--- config.mk ---
export PLATFORM = asap7
export DESIGN_NAME = hamming_secded_dec_pipe
export DESIGN_NICKNAME = d
export VERILOG_FILES = /design/src/rtl/hamming_secded_dec_pipe.sv
export SDC_FILE = /design/constraint.sdc
export NUM_CORES = 1
export LEC_CHECK = 0
export ABC_CLOCK_PERIOD_IN_PS = 360
export BUFFER_PORTS_ARGS = -buffer_cell BUFx2_ASAP7_75t_R
export CORE_MARGIN = 1
export CORE_UTILIZATION = 50
export CORNER = TC
export CTS_BUF_LIST = BUFx8_ASAP7_75t_R
export CTS_CLUSTER_DIAMETER = 8
export DETAILED_ROUTE_END_ITERATION = 8
export PLACE_DENSITY_LB_ADDON = 0.08
export SETUP_SLACK_MARGIN = 30.0
export SYNTH_ARGS = -nofsm -noshare
export SYNTH_HDL_FRONTEND = slang
export SYNTH_SLANG_ARGS = --single-unit
--- constraint.sdc ---
# times in ps, capacitances in fF
create_clock -name clk -period 360 [get_ports clk]
set_input_delay 72 -clock clk [delete_from_list [all_inputs] [get_ports clk]]
set_output_delay 72 -clock clk [all_outputs]
set_load 5 [all_outputs]
--- src/rtl/hamming_secded_dec_pipe.sv ---
// Two-stage SECDED (extended Hamming) decoder with valid/ready handshaking,
// detect-only mode and saturating single/double error counters.
module hamming_secded_dec_pipe #(
    parameter int DATA_W = 4,
    parameter int CNT_W  = 16,
    localparam int R = (DATA_W <= 1)  ? 2 :
                       (DATA_W <= 4)  ? 3 :
                       (DATA_W <= 11) ? 4 :
                       (DATA_W <= 26) ? 5 : 6,
    localparam int CODE_W = DATA_W + R
) (
    input  logic              clk,
    input  logic              rst,
    input  logic              in_valid,
    output logic              in_ready,
    input  logic [CODE_W-1:0] in_code,
    input  logic              in_parity,
    input  logic              correct_en,
    output logic              out_valid,
    input  logic              out_ready,
    output logic [DATA_W-1:0] out_data,
    output logic [R-1:0]      out_syndrome,
    output logic              out_err_1bit,
    output logic              out_err_2bit,
    output logic              out_err_parity,
    output logic [CNT_W-1:0]  cnt_1bit,
    output logic [CNT_W-1:0]  cnt_2bit,
    input  logic              cnt_clear
);

    // Syndrome bit k covers every code position whose 1-based index has bit k set.
    function automatic logic [CODE_W-1:0] syn_mask(input int k);
        logic [CODE_W-1:0] m;
        m = '0;
        for (int p = 1; p <= CODE_W; p++)
            if (((p >> k) & 1) != 0) m = m | (CODE_W'(1) << (p - 1));
        return m;
    endfunction

    function automatic int data_pos(input int d);
        int res;
        int cnt;
        res = 0;
        cnt = 0;
        for (int p = 1; p <= CODE_W; p++) begin
            if ((p & (p - 1)) != 0) begin
                if (cnt == d) res = p;
                cnt = cnt + 1;
            end
        end
        return res;
    endfunction

    logic [R-1:0]      syn_in;
    logic              par_in;

    logic              s1_valid_q, s1_valid_d;
    logic [CODE_W-1:0] s1_code_q, s1_code_d;
    logic [R-1:0]      s1_syn_q, s1_syn_d;
    logic              s1_par_q, s1_par_d;
    logic              s1_cen_q, s1_cen_d;

    logic              out_valid_q, out_valid_d;
    logic [DATA_W-1:0] out_data_q, out_data_d;
    logic [R-1:0]      out_syn_q, out_syn_d;
    logic              err1_q, err1_d;
    logic              err2_q, err2_d;
    logic              errp_q, errp_d;
    logic [CNT_W-1:0]  cnt1_q, cnt1_d;
    logic [CNT_W-1:0]  cnt2_q, cnt2_d;

    logic              syn_nz, in_range, is_1bit, is_2bit, is_par;
    logic [CODE_W-1:0] corr_code;
    logic [DATA_W-1:0] data_x;
    logic              s2_load, xfer;

    for (genvar k = 0; k < R; k++) begin : g_syn
        assign syn_in[k] = ^(in_code & syn_mask(k));
    end
    assign par_in = ^{in_parity, in_code};

    assign syn_nz   = |s1_syn_q;
    assign in_range = (int'(s1_syn_q) <= CODE_W);
    assign is_1bit  = syn_nz & s1_par_q & in_range;
    assign is_2bit  = (syn_nz & ~s1_par_q) | ~in_range;
    assign is_par   = ~syn_nz & s1_par_q;

    // A single-bit error sits at code position S, i.e. bit S-1.
    assign corr_code = s1_code_q ^ (CODE_W'(is_1bit & s1_cen_q) << (s1_syn_q - R'(1)));

    for (genvar d = 0; d < DATA_W; d++) begin : g_extract
        assign data_x[d] = corr_code[data_pos(d) - 1];
    end

    assign s2_load  = ~out_valid_q | out_ready;
    assign in_ready = ~s1_valid_q | s2_load;
    assign xfer     = out_valid_q & out_ready;

    always_comb begin
        s1_valid_d  = s1_valid_q;
        s1_code_d   = s1_code_q;
        s1_syn_d    = s1_syn_q;
        s1_par_d    = s1_par_q;
        s1_cen_d    = s1_cen_q;
        out_valid_d = out_valid_q;
        out_data_d  = out_data_q;
        out_syn_d   = out_syn_q;
        err1_d      = err1_q;
        err2_d      = err2_q;
        errp_d      = errp_q;
        cnt1_d      = cnt1_q;
        cnt2_d      = cnt2_q;

        if (in_ready) begin
            s1_valid_d = in_valid;
            s1_code_d  = in_code;
            s1_syn_d   = syn_in;
            s1_par_d   = par_in;
            s1_cen_d   = correct_en;
        end

        if (s2_load) begin
            out_valid_d = s1_valid_q;
            out_data_d  = data_x;
            out_syn_d   = s1_syn_q;
            err1_d      = s1_valid_q & is_1bit;
            err2_d      = s1_valid_q & is_2bit;
            errp_d      = s1_valid_q & is_par;
        end

        // Clear has priority over a coincident increment.
        if (cnt_clear) begin
            cnt1_d = '0;
            cnt2_d = '0;
        end else begin
            if (xfer && err1_q && !(&cnt1_q)) cnt1_d = cnt1_q + CNT_W'(1);
            if (xfer && err2_q && !(&cnt2_q)) cnt2_d = cnt2_q + CNT_W'(1);
        end
    end

    always_ff @(posedge clk) begin
        if (rst) begin
            s1_valid_q  <= 1'b0;
            s1_code_q   <= '0;
            s1_syn_q    <= '0;
            s1_par_q    <= 1'b0;
            s1_cen_q    <= 1'b0;
            out_valid_q <= 1'b0;
            out_data_q  <= '0;
            out_syn_q   <= '0;
            err1_q      <= 1'b0;
            err2_q      <= 1'b0;
            errp_q      <= 1'b0;
            cnt1_q      <= '0;
            cnt2_q      <= '0;
        end else begin
            s1_valid_q  <= s1_valid_d;
            s1_code_q   <= s1_code_d;
            s1_syn_q    <= s1_syn_d;
            s1_par_q    <= s1_par_d;
            s1_cen_q    <= s1_cen_d;
            out_valid_q <= out_valid_d;
            out_data_q  <= out_data_d;
            out_syn_q   <= out_syn_d;
            err1_q      <= err1_d;
            err2_q      <= err2_d;
            errp_q      <= errp_d;
            cnt1_q      <= cnt1_d;
            cnt2_q      <= cnt2_d;
        end
    end

    assign out_valid      = out_valid_q;
    assign out_data       = out_data_q;
    assign out_syndrome   = out_syn_q;
    assign out_err_1bit   = err1_q;
    assign out_err_2bit   = err2_q;
    assign out_err_parity = errp_q;
    assign cnt_1bit       = cnt1_q;
    assign cnt_2bit       = cnt2_q;

endmodule

==> flow_summary.ini, run 1 <==
[timing]
finalCritPeriodShare = 0.888
fin_worst_skew_ps = 3.15
slew_headroom = 0.477
setup_viol = 0
rsz0062_at_grt = no
hold_viol_final = 0
report.final.slew_viol_count = 0
min_period_ps = 320
fmax_mhz = 3130
worst_pin_slew_ps = 167
tns_ps = 0
worst_slack_ps = 40.2

[grt]
grt_max_degree = 27
grtUsagem3 = 0.150
globalRoute.busiestLayer = M3
overflow = 0
grt_pass1_wl_um = 1090
m4_usage = 0.0296
global_route.usage.m2 = 0.146
grt_util_all_layers = 0.0726
grt_pass1_vias = 2550

[clock_network]
clock_latency_ps = 50
clock_sinks = 53
cts_max_level = 2
clockRootBuffer = BUFx8
cts_buffers = 5
cts_tree = done
max-clock-path-buffers = 2
path_clk_slew_ps = 19
post-cts-setup-buffers = 0
hold_buffers = 0
post_cts_resized = 0

[worst_setup_path]
critical_path_required_ps = 288
path_delay_family = flip-flops
critical_path_class = flop to output port
critPathLaunchType = flop
path_buf_inv = 2
ff2ff_setup_slack_ps = 64
crit_path_max_fanout = 9
end_kind = output port
crit_slowest_cell = DFFHQNx1
slowest_delay_ps = 75
crit_chain = OR2x2 -> NOR2x1 -> INVx1 -> BUFx2
worstPathArrival_ps = 248

[power_and_ir_drop]
total_power_uw = 343
ir_drop_mv = 2.09
p_leak_nw = 41.4
power_per_cell_area_nw_per_um2 = 7610

[floorplan]
io_pins = 58
die-area_um2 = 116
initial_core_util = 0.510
die_w_um = 10.8
die_h_um = 10.8
fp-row-count = 32
core_um2 = 75.6

[synth]
syn_avg_cell_area_um2 = 0.129
syn_nets = 314
ys_warn_count = 1
synthesis.area_um2 = 38.6
syn-instance-count = 300
yosysUniqueCellTypes = 25
ys_ff_latch = 53
yosysSeqAreaShare = 0.401

[cells_and_area]
fin_nets = 368
finalInstanceArea_um2 = 45.0
nFillCells = 425
antennaDiodeCount = 0
mostFrequentLayoutCell = BUFx2
finalNonFillerCells = 419
layout_common_cells = 57 x BUFx2, 53 x INVx1, 53 x DFFHQNx1
layout-drive-gt1-share = 0.383
syn_to_final_growth_pct = 16.7

[worst_hold_path]
hold_path_class = input port to flop

[place]
place_inst = 411
dpl.hpwl_um = 514
port_buffers = 57
gp_congestion = 0.571
place_ws_ps = 64.1
dpl_cell_area_um2 = 43.8

[detailed_routing]
drt_first_pass_iters = 3
drt_iter0_drc = 73
viasPerCell = 6.46
drc = 0
ant_nets = 0
wl_um = 660
wl_per_cell_um = 1.58
num_vias = 2708

[outcome]
status = complete, no violations

[job]
maxCapViolations = 0
-- area by class of cell --
class	count	area, um2	area share
inverter	52	2.27	0.0505
multi-input combinational	184	20.0	0.444
sequential	53	15.5	0.343
timing repair buffer	58	4.24	0.0943
clock inverter	2	0.117	0.00259
tap	64	1.87	0.0415
clock buffer	6	1.05	0.0233
-- where the power goes --
group	internal [mW]	switching, mW	leakage [nW]
Combinational	0.0206	0.0191	28.1
Sequential	0.181	0.00655	11.7
Clock	0.0585	0.0565	1.53
Total	0.260	0.0821	41.4
-- cell families (layout without fill, tap and decap cells) --
group / count (synthesis) / in the layout / share of synthesized area
AND/OR/NAND/NOR: 102 / 102 / 0.251
buffers and inverters: 63 / 118 / 0.0809
AO/OA/AOI/OAI: 60 / 60 / 0.176
flip-flops: 53 / 53 / 0.401
XOR/XNOR: 22 / 22 / 0.0922
-- cell usage after synthesis --
cell | n | share of area
AOI21x1 | 5 | 0.015
NOR2x1 | 13 | 0.029
AND2x2 | 13 | 0.029
BUFx4f | 1 | 0.0030
INVx1 | 52 | 0.059
BUFx2 | 10 | 0.019
OA21x2 | 8 | 0.021
OR3x1 | 14 | 0.032
NOR3x1 | 3 | 0.012
AND3x2 | 1 | 0.0026
XNOR2x2 | 14 | 0.058
OA211x2 | 19 | 0.057
OR2x2 | 7 | 0.016
XNOR2x1 | 2 | 0.0091
OR5x1 | 10 | 0.030
DFFHQNx1 | 53 | 0.40
OAI21x1 | 11 | 0.033
XOR2x2 | 6 | 0.025
OR4x2 | 2 | 0.0060
OR4x1 | 11 | 0.029
AOI211x1 | 3 | 0.014
AND3x1 | 13 | 0.029
AO21x1 | 13 | 0.029
OA31x2 | 1 | 0.0057
NAND2x1 | 15 | 0.034
-- metal layers --
metal	share of wire	wire length [um]	vias to the layer above
M4	0.080	53	36
M6	0	0	0
M3	0.49	322	124
M5	0.050	33	0
M7	0	0	-
M2	0.38	250	1435
M1	-	-	1113
-- through the flow --
step | hold WS, ps | util
floorplan | 54.7 | -
global placement | 57.1 | 0.580
detailed placement | 58.3 | 0.580
CTS | 45.0 | 0.595
global route | 43.8 | 0.595
finish | 45.5 | 0.595
-- final timing paths --
path,depth (start not counted),startpoint,to
worst min register to register,1,cnt_1bit[15]$_SDFFE_PP0P_,cnt_1bit[15]$_SDFFE_PP0P_
worst max register to register,5,cnt_2bit[1]$_SDFFE_PP0P_,cnt_2bit[8]$_SDFFE_PP0P_
worst max-delay path,4,out_valid$_SDFFE_PP0P_,in_ready
worst min-delay path,2,in_valid,s1_valid_q$_SDFFE_PP0P_
-- flip-flops by register name, summed over array words and instances (netlist names), 3 cells and up --
name / cells
s1_code_q: 4
s1_syn_q: 3
out_data: 4
cnt_1bit: 16
cnt_2bit: 16
out_syndrome: 3
No activity file was read; power rests on OpenSTA's default activity.
==> run 2: changes to the inputs <==
- ABC_CLOCK_PERIOD_IN_PS: 360 -> 340
- GPL_TIMING_DRIVEN: unset -> 1
- clock period: 360 -> 340 ps (I/O delays scaled with it)
==> run 2 against run 1 <==
  * Sequential share of layout area shrank 0.19 points
  * Non-clock buffer count grew 3
  * Critical endpoint unchanged
  * Largest cell class unchanged
  * First-iteration DRC count shrank 30%
==> flow_summary.ini, run 2 (synthesis gave the netlist of run 1 again) <==
[clock_network]
cts_tree = done
clock_latency_ps = 49
max-clock-path-buffers = 2
path_clk_slew_ps = 18
clock_sinks = 53
cts_buffers = 5
clockRootBuffer = BUFx8
cts_max_level = 2

[power_and_ir_drop]
total_power_uw = 354
power_per_cell_area_nw_per_um2 = 7810
p_leak_nw = 42.0
ir_drop_mv = 2.77

[worst_setup_path]
worstReg2RegEnd = cnt_2bit[8]$_SDFFE_PP0P_
r2r-start = cnt_2bit[1]$_SDFFE_PP0P_
worstPathArrival_ps = 228
crit_path_max_fanout = 9
rr_worst_depth = 5
end_kind = output port
startpoint = out_valid$_SDFFE_PP0P_
critical_path_class = flop to output port
ff2ff_setup_slack_ps = 46
critPathLaunchType = flop
critical_path_required_ps = 272

[cells_and_area]
antennaDiodeCount = 0
fin_nets = 371
syn_to_final_growth_pct = 17.4
nFillCells = 446
layout-drive-gt1-share = 0.391
multi_input_area_um2 = 20.1
mostFrequentLayoutCell = BUFx2
seq_area_um2 = 15.5
finalNonFillerCells = 422
layout_common_cells = 57 x BUFx2, 53 x INVx1, 52 x DFFHQNx1

[detailed_routing]
drt_iter0_drc = 51
wl_um = 658
wl_m3_um = 314
wl_per_cell_um = 1.56
drc = 0
num_vias = 2667
route.m4.wl_um = 55
ant_nets = 0
route.layer.m2.wl_um = 257
drt_first_pass_iters = 2
viasPerCell = 6.32

[worst_hold_path]
hold_path_class = input port to flop
hold_end = s1_valid_q$_SDFFE_PP0P_
hp-start = in_valid
whs_path_depth = 2

[timing]
worst_pin_slew_ps = 114
min_period_ps = 296
rsz0062_at_grt = no
finalCritPeriodShare = 0.870
slew_headroom = 0.643
report.final.slew_viol_count = 0
tns_ps = 0
hold_viol_final = 0
setup_viol = 0
fmax_mhz = 3380
fin_worst_skew_ps = 3.23

[floorplan]
die-area_um2 = 116
initial_core_util = 0.510
fp-row-count = 32
core_um2 = 75.6
io_pins = 58
die_h_um = 10.8
die_w_um = 10.8

[grt]
grt_util_all_layers = 0.0720
grt_max_degree = 17
grt_pass1_wl_um = 1090
grt_pass1_vias = 2522
overflow = 0

[place]
dpl.hpwl_um = 513
port_buffers = 57
gp_congestion = 0.572
place_inst = 413

[outcome]
status = complete, no violations

[job]
maxCapViolations = 0
-- run 2: cell count changes in the layout (fill, tap and decap cells not counted), sizes merged --
cell  previous run  this run
BUF             64        66
INV             54        55
-- run 2: worst max-delay path: stages (launching register included) --
cell      delay [ps]
DFFHQNx2          72
OR2x6             39
NOR2x1            15
INVx1             20
BUFx2             32
-- run 2: worst max-delay path by stage --
| stage | end | slack [ps] |
|---|---|---|
| 6_report | in_ready | 44 |
| 5_1_grt | in_ready | 36 |
| 4_1_cts | in_ready | 31 |
| 3_5_place_dp | cnt_1bit[15]$_SDFFE_PP0P_ | 45 |
| 3_3_place_gp | cnt_1bit[15]$_SDFFE_PP0P_ | 48 |
| 2_1_floorplan | cnt_1bit[15]$_SDFFE_PP0P_ | 53 |
-- run 2: routing by layer --
| metal | up-vias | track usage | part of all wire |
|---|---|---|---|
| M1 | 1117 | - | - |
| M2 | 1394 | 0.155 | 0.39 |
| M3 | 123 | 0.142 | 0.48 |
| M4 | 33 | 0.0299 | 0.084 |
| M5 | 0 | 0.0252 | 0.047 |
| M6 | 0 | 0 | 0 |
| M7 | - | 0 | 0 |
-- run 2: final cells by class --
| type | instances | area share |
|---|---|---|
| Inverter | 52 | 0.0502 |
| Sequential cell | 53 | 0.341 |
| Timing Repair Buffer | 61 | 0.101 |
| Clock buffer | 5 | 0.0193 |
| Clock inverter | 3 | 0.00354 |
| Tap cell | 64 | 0.0412 |
| Multi-Input combinational cell | 184 | 0.444 |
-- run 2: timing repair --
| action | in CTS | in global routing |
|---|---|---|
| gates resized for setup | 1 | 1 |
| cloned | 0 | 0 |
| hold buffers | 0 | 0 |
| endpoints found under the setup margin | 1 | 1 |
| setup buffers | 0 | 1 |
-- run 2: through the flow --
stage / hold WS (ps) / setup WS, ps / utilization / instance area [um2]
5_1_grt: 40.8 / 36.1 / 0.599 / 45.3
2_1_floorplan: 54.7 / 52.6 / - / 38.6
6_report: 42.0 / 44.2 / 0.599 / 45.3
3_5_place_dp: 57.1 / 44.7 / 0.583 / 44.1
3_3_place_gp: 57.0 / 47.7 / 0.583 / 44.1
4_1_cts: 41.6 / 31.5 / 0.597 / 45.1
-- run 2: where the power goes --
part | internal [mW] | switching (mW)
Combinational | 0.0226 | 0.0208
Sequential | 0.192 | 0.00684
Clock | 0.0525 | 0.0592
